File: src/rtl/dct_mac_unit.sv
// Multiply-accumulate for one forward-DCT coefficient: N signed sample*coef terms -> rounded, saturated result.
// Latency: result strobe appears 2 enabled cycles after the last term is presented.
// No backpressure: ena=0 freezes all state (douten drops low); dstrb mid-block restarts and drops the partial block.
module dct_mac_unit #(
   parameter int DW    = 8,
   parameter int CW    = 12,
   parameter int N     = 8,
   parameter int SHIFT = 8,
   parameter int OW    = 12,
   parameter int ROUND = 1
) (
   input  logic                 clk,
   input  logic                 rst,
   input  logic                 ena,
   input  logic                 dstrb,
   input  logic signed [DW-1:0] din,
   input  logic signed [CW-1:0] coef,
   output logic signed [OW-1:0] dout,
   output logic                 douten
);

   localparam int AW = DW + CW + $clog2(N);
   localparam int PW = DW + CW;
   localparam int TW = $clog2(N);

   // Rounding bias and saturation limits, one bit wider than the accumulator
   // so adding the bias can never wrap.
   localparam logic signed [AW:0] C_RND = (ROUND != 0) ? (AW+1)'(2**(SHIFT-1)) : '0;
   localparam logic signed [AW:0] C_MAX = (AW+1)'(2**(OW-1) - 1);
   localparam logic signed [AW:0] C_MIN = -C_MAX - (AW+1)'(1);

   typedef enum logic {S_IDLE, S_RUN} state_t;

   state_t                r_state;
   logic [TW-1:0]         r_term;      // index of the term expected on the next enabled cycle
   logic signed [PW-1:0]  r_mult;
   logic                  r_vld;
   logic                  r_first;
   logic                  r_last;
   logic signed [AW-1:0]  r_acc;
   logic signed [OW-1:0]  r_dout;
   logic                  r_douten;

   logic                  w_take;
   logic [TW-1:0]         w_term;
   logic                  w_last;
   logic signed [PW-1:0]  w_prod;
   logic signed [AW-1:0]  w_mult_ext;
   logic signed [AW-1:0]  w_sum;
   logic signed [AW:0]    w_rnd;
   logic signed [AW:0]    w_shift;
   logic signed [OW-1:0]  w_sat;

   // A term is taken whenever a block is running or a new one starts; dstrb
   // always forces term index 0, which is how a restart discards the old block.
   assign w_take = dstrb | (r_state == S_RUN);
   assign w_term = dstrb ? '0 : r_term;
   assign w_last = w_take && (w_term == TW'(N-1));

   // Full-precision signed product: both operands widened before multiplying.
   assign w_prod = PW'(din) * PW'(coef);

   // Final sum uses the accumulator plus the product still in stage 1 of the
   // last term, so the result registers one enabled edge after that term.
   assign w_mult_ext = AW'(r_mult);
   assign w_sum      = r_acc + w_mult_ext;
   assign w_rnd      = (AW+1)'(w_sum) + C_RND;
   assign w_shift    = w_rnd >>> SHIFT;

   // Clamp the shifted sum into the signed output range.
   always_comb begin
      w_sat = w_shift[OW-1:0];
      if (w_shift > C_MAX)
         w_sat = C_MAX[OW-1:0];
      else if (w_shift < C_MIN)
         w_sat = C_MIN[OW-1:0];
   end

   // Block sequencer: tracks which term of the current block arrives next.
   always_ff @(posedge clk) begin
      if (rst) begin
         r_state <= S_IDLE;
         r_term  <= '0;
      end else if (ena) begin
         if (dstrb) begin
            r_state <= S_RUN;
            r_term  <= TW'(1);
         end else if (r_state == S_RUN) begin
            if (r_term == TW'(N-1)) begin
               r_state <= S_IDLE;
               r_term  <= '0;
            end else begin
               r_term  <= r_term + TW'(1);
            end
         end
      end
   end

   // Stage 1: registered product with its first/last/valid tag.
   always_ff @(posedge clk) begin
      if (rst) begin
         r_mult  <= '0;
         r_vld   <= 1'b0;
         r_first <= 1'b0;
         r_last  <= 1'b0;
      end else if (ena) begin
         r_mult  <= w_prod;
         r_vld   <= w_take;
         r_first <= dstrb;
         r_last  <= w_last;
      end
   end

   // Stage 2: accumulate and, on the last tag, register the scaled result.
   always_ff @(posedge clk) begin
      if (rst) begin
         r_acc    <= '0;
         r_dout   <= '0;
         r_douten <= 1'b0;
      end else if (ena) begin
         r_douten <= 1'b0;
         if (r_vld) begin
            r_acc <= r_first ? w_mult_ext : w_sum;
            if (r_last) begin
               r_dout   <= w_sat;
               r_douten <= 1'b1;
            end
         end
      end else begin
         r_douten <= 1'b0;
      end
   end

   assign dout   = r_dout;
   assign douten = r_douten;

endmodule

File: config.mk
export PLATFORM = ihp-sg13g2
export DESIGN_NAME = dct_mac_unit
export DESIGN_NICKNAME = d
export VERILOG_FILES = /design/src/rtl/dct_mac_unit.sv
export SDC_FILE = /design/constraint.sdc
export NUM_CORES = 1
export LEC_CHECK = 0
export ABC_AREA = 0
export BUFFER_PORTS_ARGS = -buffer_cell sg13g2_buf_2
export CORE_UTILIZATION = 40
export CTS_CLUSTER_DIAMETER = 60
export CTS_CLUSTER_SIZE = 7
export DETAILED_ROUTE_END_ITERATION = 12
export HOLD_SLACK_MARGIN = 0.15
export SETUP_SLACK_MARGIN = 0.3
export SLEW_MARGIN = 5
export SYNTH_ARGS = -nofsm -noshare
export SYNTH_HDL_FRONTEND = slang
export SYNTH_SLANG_ARGS = --single-unit
File: constraint.sdc
create_clock -name clk -period 3.9 [get_ports clk]
set_input_delay 0.39 -clock clk [delete_from_list [all_inputs] [get_ports clk]]
set_output_delay 0.39 -clock clk [all_outputs]
set_load 0.01 [all_outputs]
==> flow_metrics.py, run 1 <==
metrics = {
    "outcome": {
        "status": "complete, but fails checks",
        "violations": "max-fanout violations",
    },
    "pwr": {
        "power_density_mw_per_mm2": 188,
        "p_total_mw": 3.33,
        "vdd_drop_max_mv": 8.39,
        "leakage_nw": 1490,
    },
    "setup_path": {
        "cp-startpoint": "r_mult[0]",
        "end_kind": "flop",
        "rr_endpoint": "dout[7]",
        "cp.arrival_ns": 3.40,
        "slowest_delay_ns": 0.24,
        "crit_family": "simple AND/OR/NAND/NOR gates",
        "start_kind": "flop",
        "critical_path_class": "reg -> reg",
        "r2r_cells": 21,
        "critPathSlowestCell": "nor3_2",
        "required_ns": 4.05,
        "rr_startpoint": "r_mult[0]",
        "path_max_fanout": 8,
        "path_buf_inv": 2,
        "r2r_slack_ns": 0.66,
        "path_cells": "a22oi_1, or3_2, a21oi_1, a221oi_1, o21ai_1, buf_1, nand4_1, and2_1, nand3_1, a21oi_1, o21ai_1, a21oi_1, nor3_2, nor2_1, nand3b_1, nand2_1, xor2_1, o21ai_1, buf_1, nand3b_1, a221oi_1",
    },
    "detailed_routing": {
        "routed_wl_mm": 30.5,
        "drt-wirelength-per-cell_um": 19.8,
        "drt_iter0_drc": 410,
        "ant_nets": 0,
        "first_pass_iters": 5,
        "drc": 0,
        "num_vias": 9364,
        "avgViaCountPerCell": 6.07,
    },
    "place": {
        "dp_cells": 1516,
        "pre_cts_slack_ns": 0.311,
        "dp.final_hpwl_mm": 24.8,
        "io_buffers": 36,
        "gp_congestion": 0.511,
        "placed_cell_area_mm2": 0.0169,
    },
    "timing": {
        "setup_viol": 0,
        "slew_headroom": 0.874,
        "tightest_slew_ns": 0.317,
        "fin_crit_sh": 0.832,
        "hold_viol": 0,
        "drv_fanout": 1,
        "period_needed_ns": 3.24,
        "fmaxAchievable_ghz": 0.308,
        "setup_slack_ns": 0.655,
        "fin_setup_tns_ns": 0,
        "rsz0062_at_grt": "false",
        "finalMaxSlewViolations": 0,
        "finClkSkew_ns": 0.00279,
    },
    "logic_synthesis": {
        "synth.top_cell.area_share": 0.187,
        "synth.distinct_cells": 36,
        "syn_avg_cell_area_um2": 11.4,
        "synth_cells": 1448,
        "ys_top_cells_by_area": "dfrbpq_1 19%, xnor2_1 12%, o21ai_1 9.3%",
        "ys_seq_elements": 63,
        "yosys.area.top_type": "dfrbpq_1",
        "synth_seq_area_share": 0.187,
        "syn_area_mm2": 0.0165,
        "synth_warnings": 1,
        "ys.flop_type": "dfrbpq_1",
    },
    "die": {
        "core_mm2": 0.0406,
        "die_area_mm2": 0.0566,
        "fp-row-count": 53,
        "pin_count": 37,
        "die_h_um": 238,
        "taps": 0,
        "die_width_um": 238,
        "start_util": 0.406,
    },
    "layout": {
        "drive_gt1_frac": 0.0441,
        "antennaDiodeCount": 0,
        "n_fill_cell": 2624,
        "multiInputGateArea_mm2": 0.0119,
        "instances_no_fill": 1542,
        "layout_commonest_cell": "nand2_1",
        "areaGrowthSynthToFinish_pct": 7.40,
        "seqCellArea_mm2": 0.00309,
        "nNetsFinal": 1567,
        "fin_area_mm2": 0.0177,
        "final_cell_mix": "184 x nand2_1, 168 x o21ai_1, 139 x nor2_1",
    },
    "min_path": {
        "hold_class": "reg -> reg",
        "whs_path_depth": 2,
        "hold_end": "dout[11]",
        "hold_start": "dout[11]",
    },
    "global_routing": {
        "overflow": 0,
        "grt_pass1_vias": 9297,
        "grt_max_degree": 17,
        "grt_pass1_wl_mm": 50.7,
        "grt_usage": 0.0705,
        "antenna_found_initial": 0,
    },
    "clock_network": {
        "root_buffer": "buf_8",
        "clock_sinks": 63,
        "hold_buffers": 0,
        "cts.path.max_buffers": 2,
        "htree_levels": 4,
        "path_clk_slew_ns": 0.03,
        "cts_made_buffers": 17,
        "cts_tree": "done",
        "clk_latency_ns": 0.29,
    },
    "job": {
        "max_cap_viol_count": 0,
    },
}
worst max path at each step:
| stage | end | depth (start not counted) | slack, ns |
|---|---|---|---|
| floorplan | r_mult[18] | 21 | 0.93 |
| global placement | dout[2] | 20 | 0.46 |
| detailed placement | dout[7] | 20 | 0.31 |
| CTS | dout[7] | 20 | 0.45 |
| global route | dout[3] | 21 | 0.32 |
| finish | dout[7] | 21 | 0.66 |
routing by layer:
metal   vias to the layer above  global-route usage  wire length (µm)
Metal4                        0            0.000304               750
Metal1                     5060                   -                 -
Metal3                      139               0.118             14100
Metal5                        -                   0                 0
Metal2                     4165               0.168             15600
state kept, by name, summed over array words and instances (netlist names):
signal   count
dout        12
douten       1
r_acc       23
r_first      1
r_last       1
r_mult      20
r_state      1
r_term       3
r_vld        1
power by group:
| group | internal, mW | total [mW] | switching (mW) |
|---|---|---|---|
| clock network | 0.613 | 0.848 | 0.233 |
| registers | 0.970 | 1.02 | 0.0534 |
| logic | 0.631 | 1.46 | 0.831 |
| total | 2.21 | 3.33 | 1.12 |
timing repair:
| item | 4_1_cts | 5_1_grt |
|---|---|---|
| setup buffers | 3 | 5 |
| endpoints found under the setup margin | 1 | 8 |
| gates cloned | 0 | 0 |
| pin swaps | 1 | 3 |
| gates resized for setup | 0 | 1 |
worst reg2reg max path: cells and delay by family, from the launching register on:
kind	cells	stage delay, ns
simple gates	9	1.22
compound gates	9	1.19
buf+inv	2	0.33
flops	1	0.23
xor+xnor	1	0.14
per-stage QoR:
step	utilization	hold slack, ns
floorplan	-	0.283
global placement	0.416	0.295
detailed placement	0.416	0.287
CTS	0.435	0.297
global route	0.436	0.312
finish	0.436	0.294
cells in the mapped netlist, types with 2 or more instances:
cell type / number
nor3_1: 35
buf_2: 37
nand2_1: 184
dfrbpq_1: 63
buf_8: 4
and4_1: 6
nand2_2: 2
nor4_1: 6
a21oi_2: 2
nand2b_1: 40
and3_1: 11
nand3b_1: 12
xnor2_1: 136
or2_1: 28
buf_4: 4
nor2_2: 6
buf_1: 84
nor2_1: 139
or3_1: 7
a21o_1: 30
or4_1: 2
a21oi_1: 110
a22oi_1: 58
nand4_1: 12
xor2_1: 35
nor2b_1: 23
inv_1: 65
nand3_1: 46
and2_1: 41
o21ai_1: 168
a221oi_1: 24
mux2_1: 24
cell type report:
class | count | area share
clock buffers | 17 | 0.0424
clock inverters | 1 | 0.000308
inverters | 65 | 0.0200
multi-input cells | 1190 | 0.675
flip-flops and latches | 63 | 0.174
tie cells | 63 | 0.0258
repair buffers | 143 | 0.0625
cell families after synthesis:
| family | Yosys count | share of synthesized area |
|---|---|---|
| AOI/OAI and AO/OA | 393 | 0.238 |
| xor gates and xnor gates | 171 | 0.151 |
| buffers and inverters | 194 | 0.0881 |
| DFF | 63 | 0.187 |
| muxes | 24 | 0.0264 |
| other | 1 | 0.000441 |
| and+or+nand+nor | 602 | 0.309 |
(Power assumes the default switching activity.)
==> inputs of run 2 (changes only) <==
==> constraint.sdc (replaced) <==
create_clock -name clk -period 2.7 [get_ports clk]
set_input_delay 0.27 -clock clk [delete_from_list [all_inputs] [get_ports clk]]
set_output_delay 0.27 -clock clk [all_outputs]
set_load 0.01 [all_outputs]
==> run 2 against run 1 <==
Against the previous run:
- the flow finishes with violations (max-fanout violations, negative setup slack)
- critical path depth is 9 higher
- die area stayed put
- via count is 24% higher
- largest power group unchanged
- clock skew is 0.0032 ns higher
==> flow_metrics.py, run 2 (synthesis results as in run 1) <==
metrics = {
    "setup_path": {
        "end_kind": "flop",
        "r2r_cells": 30,
        "rr_startpoint": "r_acc[1]",
        "path_max_fanout": 3,
        "start_kind": "flop",
        "slowest_delay_ns": 0.19,
        "crit_family": "buffers and inverters",
        "r2r_slack_ns": -0.35,
        "critical_path_class": "reg -> reg",
        "crit_cells": 30,
        "rr_endpoint": "dout[3]",
        "required_ns": 2.85,
        "path_buf_inv": 17,
        "critPathSlowestCell": "dfrbpq_2",
        "crit_top_cell": "buf_1",
        "cp.arrival_ns": 3.20,
    },
    "place": {
        "dp_cells": 1820,
        "pre_cts_slack_ns": -0.260,
        "gp_congestion": 0.470,
        "io_buffers": 36,
        "dp.final_hpwl_mm": 27.5,
    },
    "detailed_routing": {
        "drt-wirelength-per-cell_um": 18.8,
        "drt_iter0_drc": 682,
        "routed-wl-metal3_mm": 15.5,
        "drc": 0,
        "first_pass_iters": 4,
        "ant_nets": 0,
        "wl_metal2_mm": 20.8,
        "metal4_length_mm": 2.59,
        "num_vias": 11600,
        "routed_wl_mm": 38.9,
        "avgViaCountPerCell": 5.62,
    },
    "outcome": {
        "violations": "max-fanout violations, negative setup slack",
        "status": "complete, but fails checks",
    },
    "global_routing": {
        "grt_usage": 0.0886,
        "grt_pass1_wl_mm": 63.7,
        "overflow": 0,
        "antenna_found_initial": 0,
        "grt_max_degree": 17,
        "grt_pass1_vias": 11000,
    },
    "clock_network": {
        "clk_latency_ns": 0.30,
        "root_buffer": "buf_8",
        "cts.path.max_buffers": 2,
        "cts_made_buffers": 17,
        "cts_tree": "done",
        "htree_levels": 4,
        "path_clk_slew_ns": 0.03,
        "clock_sinks": 63,
    },
    "min_path": {
        "hold_class": "in -> reg",
        "hold_end": "r_first",
        "whs_path_depth": 3,
        "hold_start": "dstrb",
    },
    "timing": {
        "hold_viol": 0,
        "setup_viol": 22,
        "drv_fanout": 1,
        "fin_crit_sh": 1.13,
        "finClkSkew_ns": 0.00602,
        "fmaxAchievable_ghz": 0.328,
        "tightest_slew_ns": 0.283,
        "setup_slack_ns": -0.349,
        "finalMaxSlewViolations": 0,
        "period_needed_ns": 3.05,
        "finalHoldWorstSlack_ns": 0.201,
        "slew_headroom": 0.887,
        "rsz0062_at_grt": "true",
    },
    "die": {
        "die_h_um": 238,
        "pin_count": 37,
        "die_width_um": 238,
        "core_mm2": 0.0406,
        "start_util": 0.406,
        "fp-row-count": 53,
        "taps": 0,
        "die_area_mm2": 0.0566,
    },
    "pwr": {
        "power_density_mw_per_mm2": 260,
        "leakage_nw": 1250,
        "vdd_drop_max_mv": 9.80,
        "p_total_mw": 5.94,
    },
    "layout": {
        "instances_no_fill": 2064,
        "drive_gt1_frac": 0.123,
        "nNetsFinal": 2089,
        "largest_reg_flops": 23,
        "antennaDiodeCount": 0,
        "final_cell_mix": "518 x buf_1, 168 x o21ai_1, 148 x nand2_1",
        "layout_commonest_cell": "buf_1",
        "areaGrowthSynthToFinish_pct": 38.6,
        "utilization": 0.563,
        "largest-register": "r_acc",
    },
    "job": {
        "max_cap_viol_count": 0,
    },
}
-- run 2: cell count changes in the layout (fill, tap and decap cells not counted), moves of 10 or more --
cell,before,now
a21oi_2,2,17
buf_4,0,11
nand2_1,184,148
a21oi_1,110,95
buf_2,37,96
buf_1,106,518
nor2_1,139,128
buf_16,16,26
nor2_2,6,17
buf_8,1,30
nand2_2,2,38
-- run 2: worst max-delay path by stage --
stage               from  slack [ns]          to
5_1_grt        r_mult[1]       -0.67     dout[3]
6_report        r_acc[1]       -0.35     dout[3]
4_1_cts        r_mult[1]       -0.12   r_acc[11]
2_1_floorplan   r_acc[0]       -0.14     dout[7]
3_5_place_dp      din[3]       -0.26  r_mult[18]
3_3_place_gp      din[5]       -0.17  r_mult[18]
-- run 2: final cells by class --
type | instances | area (µm²)
Fill cell | 2345 | 17700
Clock buffer | 17 | 749
Sequential cell | 63 | 3090
Timing Repair Buffer | 665 | 5940
Tie cell | 63 | 457
Multi-Input combinational cell | 1190 | 12200
Clock inverter | 1 | 5.44
Inverter | 65 | 359
-- run 2: power by group --
part / switching (mW) / internal (mW)
Sequential: 0.0811 / 1.40
Combinational: 1.62 / 1.61
Clock: 0.348 / 0.886
-- run 2: metal layers --
metal | vias up | GRT usage | share of wire
Metal1 | 6109 | - | -
Metal2 | 5073 | 0.231 | 0.54
Metal3 | 411 | 0.129 | 0.40
Metal4 | 0 | 0.00556 | 0.066
Metal5 | - | 0 | 0
-- run 2: metrics by stage --
step / TNS, ns / instance area [µm²]
2_1_floorplan: -1.18 / 17300
3_3_place_gp: -1.10 / 19400
3_5_place_dp: -2.35 / 19400
4_1_cts: -0.815 / 22300
5_1_grt: -9.90 / 22800
6_report: -3.76 / 22800
-- run 2: worst register-to-register path: cells and delay by family, from the launching register on --
kind / cells / stage delay, ns
DFF: 1 / 0.19
buffers and inverters: 17 / 1.34
and+or+nand+nor: 5 / 0.38
AOI/OAI and AO/OA: 7 / 0.87
xor gates and xnor gates: 1 / 0.13
-- run 2: timing repair --
item / in CTS / in global routing
gates resized for setup: 120 / 68
setup buffers: 186 / 39
hold buffers: 1 / 0
endpoints found under the setup margin: 22 / 32
hold endpoints to repair: 2 / 0
pin swaps: 122 / 69
